===== config.mk =====
export PLATFORM = asap7
export DESIGN_NAME = screen_ctrl
export DESIGN_NICKNAME = d
export VERILOG_FILES = /design/src/rtl/screen_pkg.sv /design/src/rtl/screen_cell_counter.sv /design/src/rtl/screen_ctrl.sv
export SDC_FILE = /design/constraint.sdc
export NUM_CORES = 1
export LEC_CHECK = 0
export ABC_AREA = 1
export BUFFER_PORTS_ARGS = -buffer_cell BUFx2_ASAP7_75t_R
export CORE_MARGIN = 1
export CORE_UTILIZATION = 46
export CORNER = TC
export DETAILED_ROUTE_END_ITERATION = 6
export HOLD_SLACK_MARGIN = 5.0
export MAX_ROUTING_LAYER = M5
export PLACE_DENSITY_LB_ADDON = 0.15
export SLEW_MARGIN = 0
export SYNTH_ARGS = -nofsm -noshare
export SYNTH_HDL_FRONTEND = slang
export SYNTH_SLANG_ARGS = --single-unit

===== constraint.sdc =====
# times in ps, capacitances in fF
create_clock -name clk -period 536 [get_ports clk]
set_clock_uncertainty 5 [all_clocks]
set_input_delay 134 -clock clk [delete_from_list [all_inputs] [get_ports clk]]
set_output_delay 134 -clock clk [all_outputs]
set_load 0.5 [all_outputs]

===== src/rtl/screen_pkg.sv =====
// Purpose : shared geometry, command opcodes and FSM state encoding for the screen controller.
// Latency : n/a (definitions only).
// Backpressure: n/a.
package screen_pkg;

  // Screen geometry: 40 x 30 character cells, row-major, cell 0 at top-left.
  localparam int SCREEN_COLS  = 40;
  localparam int SCREEN_ROWS  = 30;
  localparam int SCREEN_CELLS = SCREEN_COLS * SCREEN_ROWS;

  // Cell indices fit in 11 bits (1200 < 2048).
  localparam int CELL_W = 11;

  // Index of the last cell on the screen.
  localparam logic [CELL_W-1:0] LAST_CELL = CELL_W'(SCREEN_CELLS - 1);

  // Last destination cell that a scroll copies; later cells are blanked.
  localparam logic [CELL_W-1:0] SCROLL_LAST = CELL_W'(SCREEN_CELLS - SCREEN_COLS - 1);

  // First cell of row 1, i.e. the source of destination cell 0 during a scroll.
  localparam logic [CELL_W-1:0] ROW1_CELL = CELL_W'(SCREEN_COLS);

  // Engine command opcodes. OP_RSVD behaves exactly like OP_NOP.
  typedef enum logic [1:0] {
    OP_NOP    = 2'd0,
    OP_CLEAR  = 2'd1,
    OP_SCROLL = 2'd2,
    OP_RSVD   = 2'd3
  } cmd_op_e;

  // Engine FSM states.
  typedef enum logic [2:0] {
    ST_IDLE      = 3'd0,
    ST_CLEAR     = 3'd1,
    ST_SCR_PRIME = 3'd2,
    ST_SCROLL    = 3'd3,
    ST_FILL      = 3'd4,
    ST_DONE      = 3'd5
  } state_e;

  // True in every state in which the engine wants the RAM write port.
  function automatic logic is_engine_write(input state_e s);
    return (s == ST_CLEAR) || (s == ST_SCROLL) || (s == ST_FILL);
  endfunction

endpackage


===== src/rtl/screen_cell_counter.sv =====
// Purpose : 11-bit engine cell index counter with synchronous load, count enable and terminal-count compare.
// Latency : load/increment visible the cycle after the request; o_tc is combinational from the count.
// Backpressure: none; the caller withholds i_en to hold the count.
//
// Ports:
//   clk, reset         clock and synchronous active-high reset (count returns to 0)
//   i_load/i_load_val  load a new count (takes priority over i_en)
//   i_en               advance the count by one
//   i_tc_val           terminal value compared against the current count
//   o_cnt / o_tc       current count / count equals i_tc_val
module screen_cell_counter
  import screen_pkg::*;
(
  input  logic              clk,
  input  logic              reset,
  input  logic              i_load,
  input  logic [CELL_W-1:0] i_load_val,
  input  logic              i_en,
  input  logic [CELL_W-1:0] i_tc_val,
  output logic [CELL_W-1:0] o_cnt,
  output logic              o_tc
);

  logic [CELL_W-1:0] r_cnt;

  always_ff @(posedge clk) begin
    if (reset) begin
      r_cnt <= '0;
    end else if (i_load) begin
      r_cnt <= i_load_val;
    end else if (i_en) begin
      r_cnt <= r_cnt + CELL_W'(1);
    end
  end

  assign o_cnt = r_cnt;
  assign o_tc  = (r_cnt == i_tc_val);

endmodule


===== src/rtl/screen_ctrl.sv =====
// Purpose : character-screen RAM write arbiter: CPU stores plus a CLEAR / SCROLL fill engine.
// Latency : CPU write same cycle (combinational); CLEAR 1201 and SCROLL 1202 cycles accept-to-done, +1 per stall.
// Backpressure: cmd_ready only in IDLE; a valid CPU store always wins the write port and stalls the engine.
//
// Ports:
//   clk, reset                      clock, synchronous active-high reset
//   cpu_wr/cpu_addr/cpu_wdata       CPU store; wdata[3:0] is the character code
//   cpu_err                         registered pulse for a store outside the screen window
//   cmd_valid/cmd_op/cmd_fill       engine command request, opcode, fill code
//   cmd_ready/cmd_done              engine idle / pulse after the final engine write
//   mem_we/mem_waddr/mem_wdata      screen RAM write port
//   mem_raddr/mem_rdata             screen RAM read port (1-cycle synchronous read)
module screen_ctrl
  import screen_pkg::*;
#(
  parameter logic [31:0] SCREEN_BASE = 32'h4000
) (
  input  logic        clk,
  input  logic        reset,
  input  logic        cpu_wr,
  input  logic [31:0] cpu_addr,
  input  logic [31:0] cpu_wdata,
  output logic        cpu_err,
  input  logic        cmd_valid,
  input  logic [1:0]  cmd_op,
  input  logic [3:0]  cmd_fill,
  output logic        cmd_ready,
  output logic        cmd_done,
  output logic        mem_we,
  output logic [10:0] mem_waddr,
  output logic [3:0]  mem_wdata,
  output logic [10:0] mem_raddr,
  input  logic [3:0]  mem_rdata
);

  // ---------------------------------------------------------------------------
  // CPU address decode
  // ---------------------------------------------------------------------------
  logic [31:0]       w_offset;
  logic              w_addr_ok;
  logic              w_cpu_we;
  logic [CELL_W-1:0] w_cpu_idx;

  // Lower-bound test first so an address below the base cannot wrap into range.
  assign w_offset  = cpu_addr - SCREEN_BASE;
  assign w_addr_ok = (cpu_addr >= SCREEN_BASE) && (w_offset < 32'(SCREEN_CELLS));
  assign w_cpu_we  = cpu_wr && w_addr_ok;
  assign w_cpu_idx = w_offset[CELL_W-1:0];

  // Only the character code and the in-range offset bits are meaningful.
  logic w_unused;
  assign w_unused = ^{cpu_wdata[31:4], w_offset[31:CELL_W]};

  // ---------------------------------------------------------------------------
  // Engine state
  // ---------------------------------------------------------------------------
  state_e            r_state;
  state_e            w_state_nxt;
  logic [3:0]        r_fill;
  logic              r_cpu_err;

  logic              w_accept;
  logic              w_eng_we;
  logic              w_stall;
  logic              w_adv;
  logic [3:0]        w_eng_dat;

  logic              w_cnt_load;
  logic              w_cnt_en;
  logic [CELL_W-1:0] w_tc_val;
  logic [CELL_W-1:0] w_cnt;
  logic              w_tc;

  assign w_accept = cmd_valid && (r_state == ST_IDLE);
  assign w_eng_we = is_engine_write(r_state);

  // A CPU store takes the port; the engine repeats the same cell next cycle.
  assign w_stall  = w_eng_we && w_cpu_we;
  assign w_adv    = w_eng_we && !w_cpu_we;

  // SCROLL stops copying at the end of row 28; CLEAR and FILL run to the last cell.
  assign w_tc_val = (r_state == ST_SCROLL) ? SCROLL_LAST : LAST_CELL;

  screen_cell_counter u_cell_cnt (
    .clk        (clk),
    .reset      (reset),
    .i_load     (w_cnt_load),
    .i_load_val ('0),
    .i_en       (w_cnt_en),
    .i_tc_val   (w_tc_val),
    .o_cnt      (w_cnt),
    .o_tc       (w_tc)
  );

  always_comb begin
    w_state_nxt = r_state;
    w_cnt_load  = 1'b0;
    w_cnt_en    = w_adv;
    unique case (r_state)
      ST_IDLE: begin
        if (w_accept) begin
          w_cnt_load = 1'b1;
          case (cmd_op_e'(cmd_op))
            OP_CLEAR:  w_state_nxt = ST_CLEAR;
            OP_SCROLL: w_state_nxt = ST_SCR_PRIME;
            default:   w_state_nxt = ST_DONE;
          endcase
        end
      end
      ST_CLEAR: begin
        if (w_adv && w_tc) w_state_nxt = ST_DONE;
      end
      // One cycle with no write while the first source cell is read.
      ST_SCR_PRIME: begin
        w_state_nxt = ST_SCROLL;
      end
      // The counter keeps running into FILL, so FILL starts at the first cell of row 29.
      ST_SCROLL: begin
        if (w_adv && w_tc) w_state_nxt = ST_FILL;
      end
      ST_FILL: begin
        if (w_adv && w_tc) w_state_nxt = ST_DONE;
      end
      ST_DONE: begin
        w_cnt_load  = 1'b1;
        w_state_nxt = ST_IDLE;
      end
      default: begin
        w_state_nxt = ST_IDLE;
      end
    endcase
  end

  always_ff @(posedge clk) begin
    if (reset) begin
      r_state   <= ST_IDLE;
      r_fill    <= 4'h0;
      r_cpu_err <= 1'b0;
    end else begin
      r_state   <= w_state_nxt;
      r_cpu_err <= cpu_wr && !w_addr_ok;
      if (w_accept) r_fill <= cmd_fill;
    end
  end

  // ---------------------------------------------------------------------------
  // RAM ports
  // ---------------------------------------------------------------------------
  // During SCROLL the read runs one cell ahead of the write (n+41 vs n+40 source)
  // to cover the RAM latency. On a stall the previous address (n+40) is
  // re-presented so the same source data comes back for the retried write.
  always_comb begin
    mem_raddr = '0;
    if (r_state == ST_SCR_PRIME) begin
      mem_raddr = ROW1_CELL;
    end else if (r_state == ST_SCROLL) begin
      mem_raddr = w_cnt + (w_stall ? CELL_W'(SCREEN_COLS) : CELL_W'(SCREEN_COLS + 1));
    end
  end

  assign w_eng_dat = (r_state == ST_SCROLL) ? mem_rdata : r_fill;

  assign mem_we    = w_cpu_we || w_eng_we;
  assign mem_waddr = w_cpu_we ? w_cpu_idx : w_cnt;
  assign mem_wdata = w_cpu_we ? cpu_wdata[3:0] : w_eng_dat;

  assign cpu_err   = r_cpu_err;
  assign cmd_ready = (r_state == ST_IDLE);
  assign cmd_done  = (r_state == ST_DONE);

endmodule


==> flow_summary.ini, run 1 <==
[run_status]
status = complete, no violations

[placement]
post-dp-hpwl_um = 502
place_congestion = 0.554
dp.cells = 381
io_buffers = 79

[timing]
setup_viol = 0
slew_viol_final = 0
max-slew-margin-rel_pct = 55.8
post-route-period-util_pct = 98.8
hold_viol = 0
rsz0062_at_grt = yes
worstMarginPinSlew_ps = 142
post-route-min-period_ps = 530
max_freq_mhz = 1890
hold_ws_ps = 66.3

[synthesis]
synth_nets = 329
syn_avg_cell_area_um2 = 0.110
syn_inst = 251
ys_ff_latch = 19
yosysUniqueCellTypes = 30
yosysSeqAreaShare_pct = 20.0
syn_area_um2 = 27.7
yosysWarnings = 1

[detailed_routing]
routedWlPerCell_um = 1.54
dr.pass1.iters = 4
num_vias = 2341
drc_errors = 0
avgViaCountPerCell = 6.05
drt_wl_total_um = 595
detail-route-antenna-nets = 0
drt_iter0_drc = 49

[flow_run]
drv_cap = 0

[final_layout]
register_area_um2 = 5.54
final_util_pct = 63.0
fillers = 352
num_antenna_cells = 0
final_common_cell = BUFx2
multi_input_area_um2 = 20.1
syn_to_final_growth_pct = 33.0
fin_nets = 410
fin_cells = 387
most-common-layout-cells = 68 x BUFx2, 30 x INVx1, 26 x AO21x1
drive_gt1_share_pct = 45.6

[worst_setup_path]
cpMaxStageDelayCell = XOR2x2
cp_max_fo = 3
cp-start-kind = input pin
slowest_delay_ps = 42
r2r-start = r_state[0]$_SDFFE_PP0P_
endpoint_kind = primary output
r2r_slack_ps = 207
worstSetupStartpoint = cpu_addr[24]
timing.rr.end = u_cell_cnt.o_cnt[3]$_SDFFE_PP0P_
worstPathRequired_ps = 397
crit_chain = BUFx12f -> NOR2x2 -> AND3x1 -> AND3x2 -> NOR2x2 -> NAND2x2 -> NOR2x2 -> AOI21x1 -> AOI21x1 -> XOR2x2 -> NOR2x2 -> BUFx3
setup.worst_path.class = input pin to primary output
cpMostUsedCell = NOR2x2
r2r_cells = 9
cp-endpoint = mem_raddr[7]
arrival_ps = 391

[power]
ir_drop_mv = 1.38
total_power_w = 0.000190
power_density_mw_per_mm2 = 5170
power.leakage_nw = 35.5

[clock_tree]
cts_sinks = 19
clk_latency_ps = 47
cts_max_level = 1
cts.clk_slew.worst_paths_ps = 33
cts_made_buffers = 3
cts-root-buf = BUFx2
cts_buffer_depth = 2
cts_tree = built

[floorplan]
start_util_pct = 47.4
die_x_um = 9.75
fp-row-count = 28
coreArea_um2 = 58.4
die_h_um = 9.75
die_area_um2 = 95.1
pin_count = 108

[global_routing]
grt_pass1_wl_um = 967
grt.total_usage_pct = 9.86
grt_pass1_vias = 2151
grt-ovfl-total = 0
grt_max_degree = 23

[hold_path]
holdPathStages = 1
hp-class = flop to flop
[state kept, by name, indices dropped and copies added, names as in the netlist]
| register | cells |
|---|---|
| r_state | 3 |
| cpu_err | 1 |
| r_fill | 4 |
| u_cell_cnt.o_cnt | 11 |
[how the worst min path moves through the flow]
stage | start | end | slack (ps)
floorplan | r_state[2]$_SDFFE_PP0P_ | r_state[2]$_SDFFE_PP0P_ | 63
detailed placement | u_cell_cnt.o_cnt[4]$_SDFFE_PP0P_ | u_cell_cnt.o_cnt[4]$_SDFFE_PP0P_ | 68
finish | u_cell_cnt.o_cnt[4]$_SDFFE_PP0P_ | u_cell_cnt.o_cnt[4]$_SDFFE_PP0P_ | 66
CTS | u_cell_cnt.o_cnt[4]$_SDFFE_PP0P_ | u_cell_cnt.o_cnt[4]$_SDFFE_PP0P_ | 66
global route | u_cell_cnt.o_cnt[4]$_SDFFE_PP0P_ | u_cell_cnt.o_cnt[4]$_SDFFE_PP0P_ | 69
global placement | u_cell_cnt.o_cnt[4]$_SDFFE_PP0P_ | u_cell_cnt.o_cnt[4]$_SDFFE_PP0P_ | 68
[synth_stat cells]
master    count  area, um^2
OAI21x1      10        1.17
OA211x2       9        1.05
AND2x4        1       0.146
OR4x1         1       0.102
AND5x1        1       0.117
NOR2x2       11        1.60
DFFHQNx1     19        5.54
INVx2         4       0.233
OR3x1         6       0.525
AND3x1       19        1.66
AO21x1       26        2.27
OA21x2        6       0.612
XOR2x1        1       0.175
AOI21x1      12        1.40
NOR3x1        3       0.481
AOI221x1      3       0.612
AND4x1        1       0.102
NAND2x1      24        2.10
NAND2x2       4       0.583
BUFx2         6       0.437
INVx4         1      0.0875
OR2x2         1      0.0875
NAND3x1       1       0.160
AND3x2        4       0.408
NOR2x1       27        2.36
INVx1        30        1.31
NAND3x2       1       0.292
AND2x2       12        1.05
XOR2x2        5       0.802
BUFx3         2       0.175
[logic make-up (layout without fill, tap and decap cells)]
family,after synthesis,in the layout,synth area share [%]
DFF,19,19,20.0
AOI/OAI and AO/OA,66,66,25.7
xor gates and xnor gates,6,6,3.53
and+or+nand+nor,117,117,42.6
buffers and inverters,43,123,8.12
[what timing repair did]
item / in CTS / in global routing
hold buffers: 0 / 0
setup buffers: 0 / 2
gates resized for setup: 0 / 46
setup endpoints to repair: 0 / 7
[per-stage QoR]
| step | worst slack (ps) | area, um^2 | setup TNS, ps |
|---|---|---|---|
| 2_1_floorplan | 48.0 | 27.7 | 0 |
| 3_3_place_gp | 2.19 | 34.8 | 0 |
| 3_5_place_dp | 0.505 | 34.8 | 0 |
| 4_1_cts | 0.559 | 35.1 | 0 |
| 5_1_grt | -6.31 | 36.8 | -10.1 |
| 6_report | 6.29 | 36.8 | 0 |
[layer usage]
metal / global-route usage, % / vias up / wire, um
M3: 13.9 / 143 / 267
M1: - / 988 / -
M2: 18.6 / 1181 / 252
M5: 2.15 / 0 / 19
M7: - / - / 0
M6: - / 0 / 0
M4: 2.19 / 29 / 55
[where the power goes]
part / total (W) / switching [W] / internal (W)
Sequential: 0.0000633 / 0.00000929 / 0.0000540
Clock: 0.0000210 / 0.0000133 / 0.00000763
Combinational: 0.000106 / 0.0000566 / 0.0000493
[layout make-up]
class,instances,area share (%)
Inverter,35,4.44
Timing Repair Buffer,84,20.6
Clock buffer,4,0.793
Sequential cell,19,15.1
Multi-Input combinational cell,189,54.7
Tap cell,56,4.44
[critical path: cells and delay by family]
family	cells	cell delay, ps
xor+xnor	1	42
compound gates	2	43
buf+inv	2	37
simple gates	7	132
(Power assumes the default switching activity.)
==> run 2: changes to the inputs <==
--- a/config.mk
+++ b/config.mk
@@ -11,10 +11,13 @@
 export CORE_UTILIZATION = 46
 export CORNER = TC
 export DETAILED_ROUTE_END_ITERATION = 6
+export GPL_ROUTABILITY_DRIVEN = 0
 export HOLD_SLACK_MARGIN = 5.0
 export MAX_ROUTING_LAYER = M5
 export PLACE_DENSITY_LB_ADDON = 0.15
 export SLEW_MARGIN = 0
 export SYNTH_ARGS = -nofsm -noshare
 export SYNTH_HDL_FRONTEND = slang
+export SYNTH_HIERARCHICAL = 1
+export SYNTH_MINIMUM_KEEP_SIZE = 0
 export SYNTH_SLANG_ARGS = --single-unit
==> run 2 against run 1 <==
  * Register-to-register slack worse by 86 ps
  * The run now ends with negative setup slack unresolved
  * Global-route usage is 1.4 points higher
  * Largest power group unchanged
  * Critical path depth rose by 2
  * Critical endpoint is now mem_raddr[6]
  * Area after synthesis increased by 32%
  * Sequential share of layout area fell by 4.2 points
  * Non-clock buffer count grew 31
  * Worst hold slack worse by 8.8 ps
  * Sequential power increased by 35%
  * Via count grew 37%
==> flow_summary.ini, run 2 <==
[global_routing]
grt.total_usage_pct = 11.3
grt_max_degree = 17
grt-ovfl-total = 0
grt_pass1_vias = 3124
grt_pass1_wl_um = 1390

[clock_tree]
cts_tree = built
cts.clk_slew.worst_paths_ps = 42
clk_latency_ps = 50
cts_made_buffers = 3
hold_buffers = 0
cts_max_level = 1
cts_sinks = 19
cts_buffer_depth = 2
cts-root-buf = BUFx2

[floorplan]
die_h_um = 10.9
fp-row-count = 32
start_util_pct = 47.7
die_area_um2 = 119
die_x_um = 10.9
pin_count = 108
coreArea_um2 = 76.5

[detailed_routing]
dr_wl_m3_um = 398
avgViaCountPerCell = 5.95
drc_errors = 0
num_vias = 3199
detail-route-antenna-nets = 0
drt_iter0_drc = 45
drt_wl_total_um = 833
dr.pass1.iters = 3
wl_m2_um = 337
routedWlPerCell_um = 1.55
wl_m4_um = 59

[synthesis]
yosysSeqAreaShare_pct = 15.2
yosysUniqueCellTypes = 33
async_flop_share_pct = 0
yosys-top-cells-area = DFFHQNx1 15%, NOR2x1 13%, NAND2x1 7.4%, AO21x1 6.5%, OAI21x1 6.4%
ys_ff_latch = 19
synth_top_flop_cell = DFFHQNx1
syn_area_um2 = 36.5
synth_common_cells = 55 x NOR2x1, 51 x INVx1, 31 x NAND2x1
syn_inst = 342
synth_top_area_share_pct = 15.2
synth_most_common_cell = NOR2x1
syn_avg_cell_area_um2 = 0.107
yosys.area.top_type = DFFHQNx1
yosysWarnings = 33

[worst_setup_path]
crit_chain = BUFx12f -> NOR2x2 -> NAND2x2 -> NOR2x2 -> AO21x1 -> NAND2x1 -> NOR2x1 -> NAND3x2 -> OAI21x1 -> AND2x4 -> OAI21x1 -> AND2x4 -> NOR2x2 -> BUFx3
timing.rr.end = r_state[0]$_SDFFE_PP0P_
cp-endpoint = mem_raddr[6]
arrival_ps = 416
r2r_cells = 13
worstPathRequired_ps = 397
slowest_delay_ps = 31
endpoint_kind = primary output
cpMaxStageDelayCell = AND2x4
cpMostUsedCell = NOR2x2
setup.worst_path.class = input pin to primary output
r2r-start = r_state[1]$_SDFFE_PP0P_
worstSetupStartpoint = cpu_addr[15]
r2r_slack_ps = 122
cp-start-kind = input pin
cp_max_fo = 6

[final_layout]
most-common-layout-cells = 56 x BUFx2, 51 x INVx1, 49 x NOR2x1
num_antenna_cells = 0
final_common_cell = BUFx2
fin_cells = 538
fin_nets = 553
fin_area_um2 = 50.9
register_area_um2 = 5.54
syn_to_final_growth_pct = 39.3
multi_input_area_um2 = 28.6
largest_reg_flops = 11
fillers = 443
drive_gt1_share_pct = 41.4

[power]
ir_drop_mv = 2.71
clockPowerShare_pct = 11.0
p_int_w = 0.000203
power_density_mw_per_mm2 = 7080
power.net_switching_w = 0.000157
switching_share_pct = 43.6
p_seq_share_pct = 23.8
p_comb_share_pct = 65.3
power.leakage_nw = 46.4

[timing]
setup_tns_ps = -281
slew_viol_final = 0
rsz0062_at_grt = yes
post-route-min-period_ps = 555
timing.final.ws_setup_ps = -19.5
max-slew-margin-rel_pct = 65.7
worstMarginPinSlew_ps = 110
hold_viol = 0
max_freq_mhz = 1800
post-route-period-util_pct = 104
setup_viol = 23

[flow_run]
drv_cap = 0

[placement]
postPlaceCellArea_um2 = 47.3
post-dp-hpwl_um = 708
io_buffers = 79
dp.cells = 529

[hold_path]
hp-class = flop to flop

[run_status]
status = finished, violations left
failed_checks = negative setup slack
## run 2: cell count changes in the layout (fill, tap and decap cells not counted), moves of 5 or more
cell,before,now
BUFx3,4,44
INVx1,30,51
TIELOx1,0,15
NOR2x1,25,49
NAND2x1,22,28
OAI21x1,10,20
XNOR2x2,0,10
AND3x1,19,9
OA21x2,6,14
AOI21x1,12,17
TIEHIx1,0,7
BUFx2,68,56
## run 2: area by class of cell
type / instances / share of cell area, %
Clock buffer: 4 / 1.29
Inverter: 53 / 4.61
Multi-Input combinational cell: 261 / 56.3
Sequential cell: 19 / 10.9
Tap cell: 64 / 3.67
Tie cell: 22 / 1.89
Timing Repair Buffer: 115 / 21.4
## run 2: worst min-delay path by stage
stage / start / to / slack [ps] / cells past startpoint
floorplan: r_state[1]$_SDFFE_PP0P_ / r_state[1]$_SDFFE_PP0P_ / 55 / 1
global placement: r_state[1]$_SDFFE_PP0P_ / r_state[1]$_SDFFE_PP0P_ / 58 / 1
detailed placement: r_state[1]$_SDFFE_PP0P_ / r_state[1]$_SDFFE_PP0P_ / 60 / 1
CTS: r_state[1]$_SDFFE_PP0P_ / r_state[1]$_SDFFE_PP0P_ / 58 / 1
global route: r_state[1]$_SDFFE_PP0P_ / r_state[1]$_SDFFE_PP0P_ / 61 / 1
finish: r_state[1]$_SDFFE_PP0P_ / r_state[1]$_SDFFE_PP0P_ / 57 / 1
## run 2: what timing repair did
| item | in CTS | in global routing |
|---|---|---|
| setup endpoints to repair | 26 | 26 |
| hold endpoints to repair | 0 | 0 |
| pin swaps | 28 | 28 |
| cloned | 1 | 0 |
| setup buffers | 3 | 1 |
| gates resized for setup | 48 | 14 |
## run 2: kinds of logic (layout without fill, tap and decap cells)
| family | Yosys count | after routing | synth area share [%] |
|---|---|---|---|
| xor gates and xnor gates | 14 | 14 | 6.15 |
| AOI/OAI and AO/OA | 96 | 96 | 29.2 |
| DFF | 19 | 19 | 15.2 |
| buffers and inverters | 60 | 172 | 7.95 |
| other | 2 | 22 | 0.240 |
| and+or+nand+nor | 151 | 151 | 41.3 |
## run 2: stage by stage
| step | hold WS (ps) | power, W | util, % | setup WS (ps) |
|---|---|---|---|---|
| floorplan | 54.8 | 0.000259 | - | 7.62 |
| global placement | 58.4 | 0.000309 | 61.9 | -32.9 |
| detailed placement | 59.8 | 0.000310 | 61.9 | -34.0 |
| CTS | 58.4 | 0.000360 | 65.5 | -29.1 |
| global route | 60.6 | 0.000374 | 66.5 | -34.0 |
| finish | 57.5 | 0.000360 | 66.5 | -19.5 |
## run 2: worst max-delay path: cells and delay by family
family / cells / cell delay, ps
and+or+nand+nor: 9 / 173
buffers and inverters: 2 / 30
AOI/OAI and AO/OA: 3 / 74
## run 2: per-layer routing
layer | global-route usage [%] | part of all wire [%] | up-vias
M4 | 2.04 | 7.1 | 46
M7 | - | 0 | -
M5 | 2.15 | 4.4 | 0
M3 | 17.9 | 48 | 156
M6 | - | 0 | 0
M1 | - | - | 1356
M2 | 19.8 | 40 | 1641
## run 2: power by group through the flow
stage	sequential [W]	clock (W)	combinational, W
finish	0.0000856	0.0000395	0.000235
global route	0.0000868	0.0000410	0.000246
CTS	0.0000855	0.0000397	0.000235
detailed placement	0.0000877	0	0.000223
global placement	0.0000877	0	0.000221
floorplan	0.0000851	0	0.000174
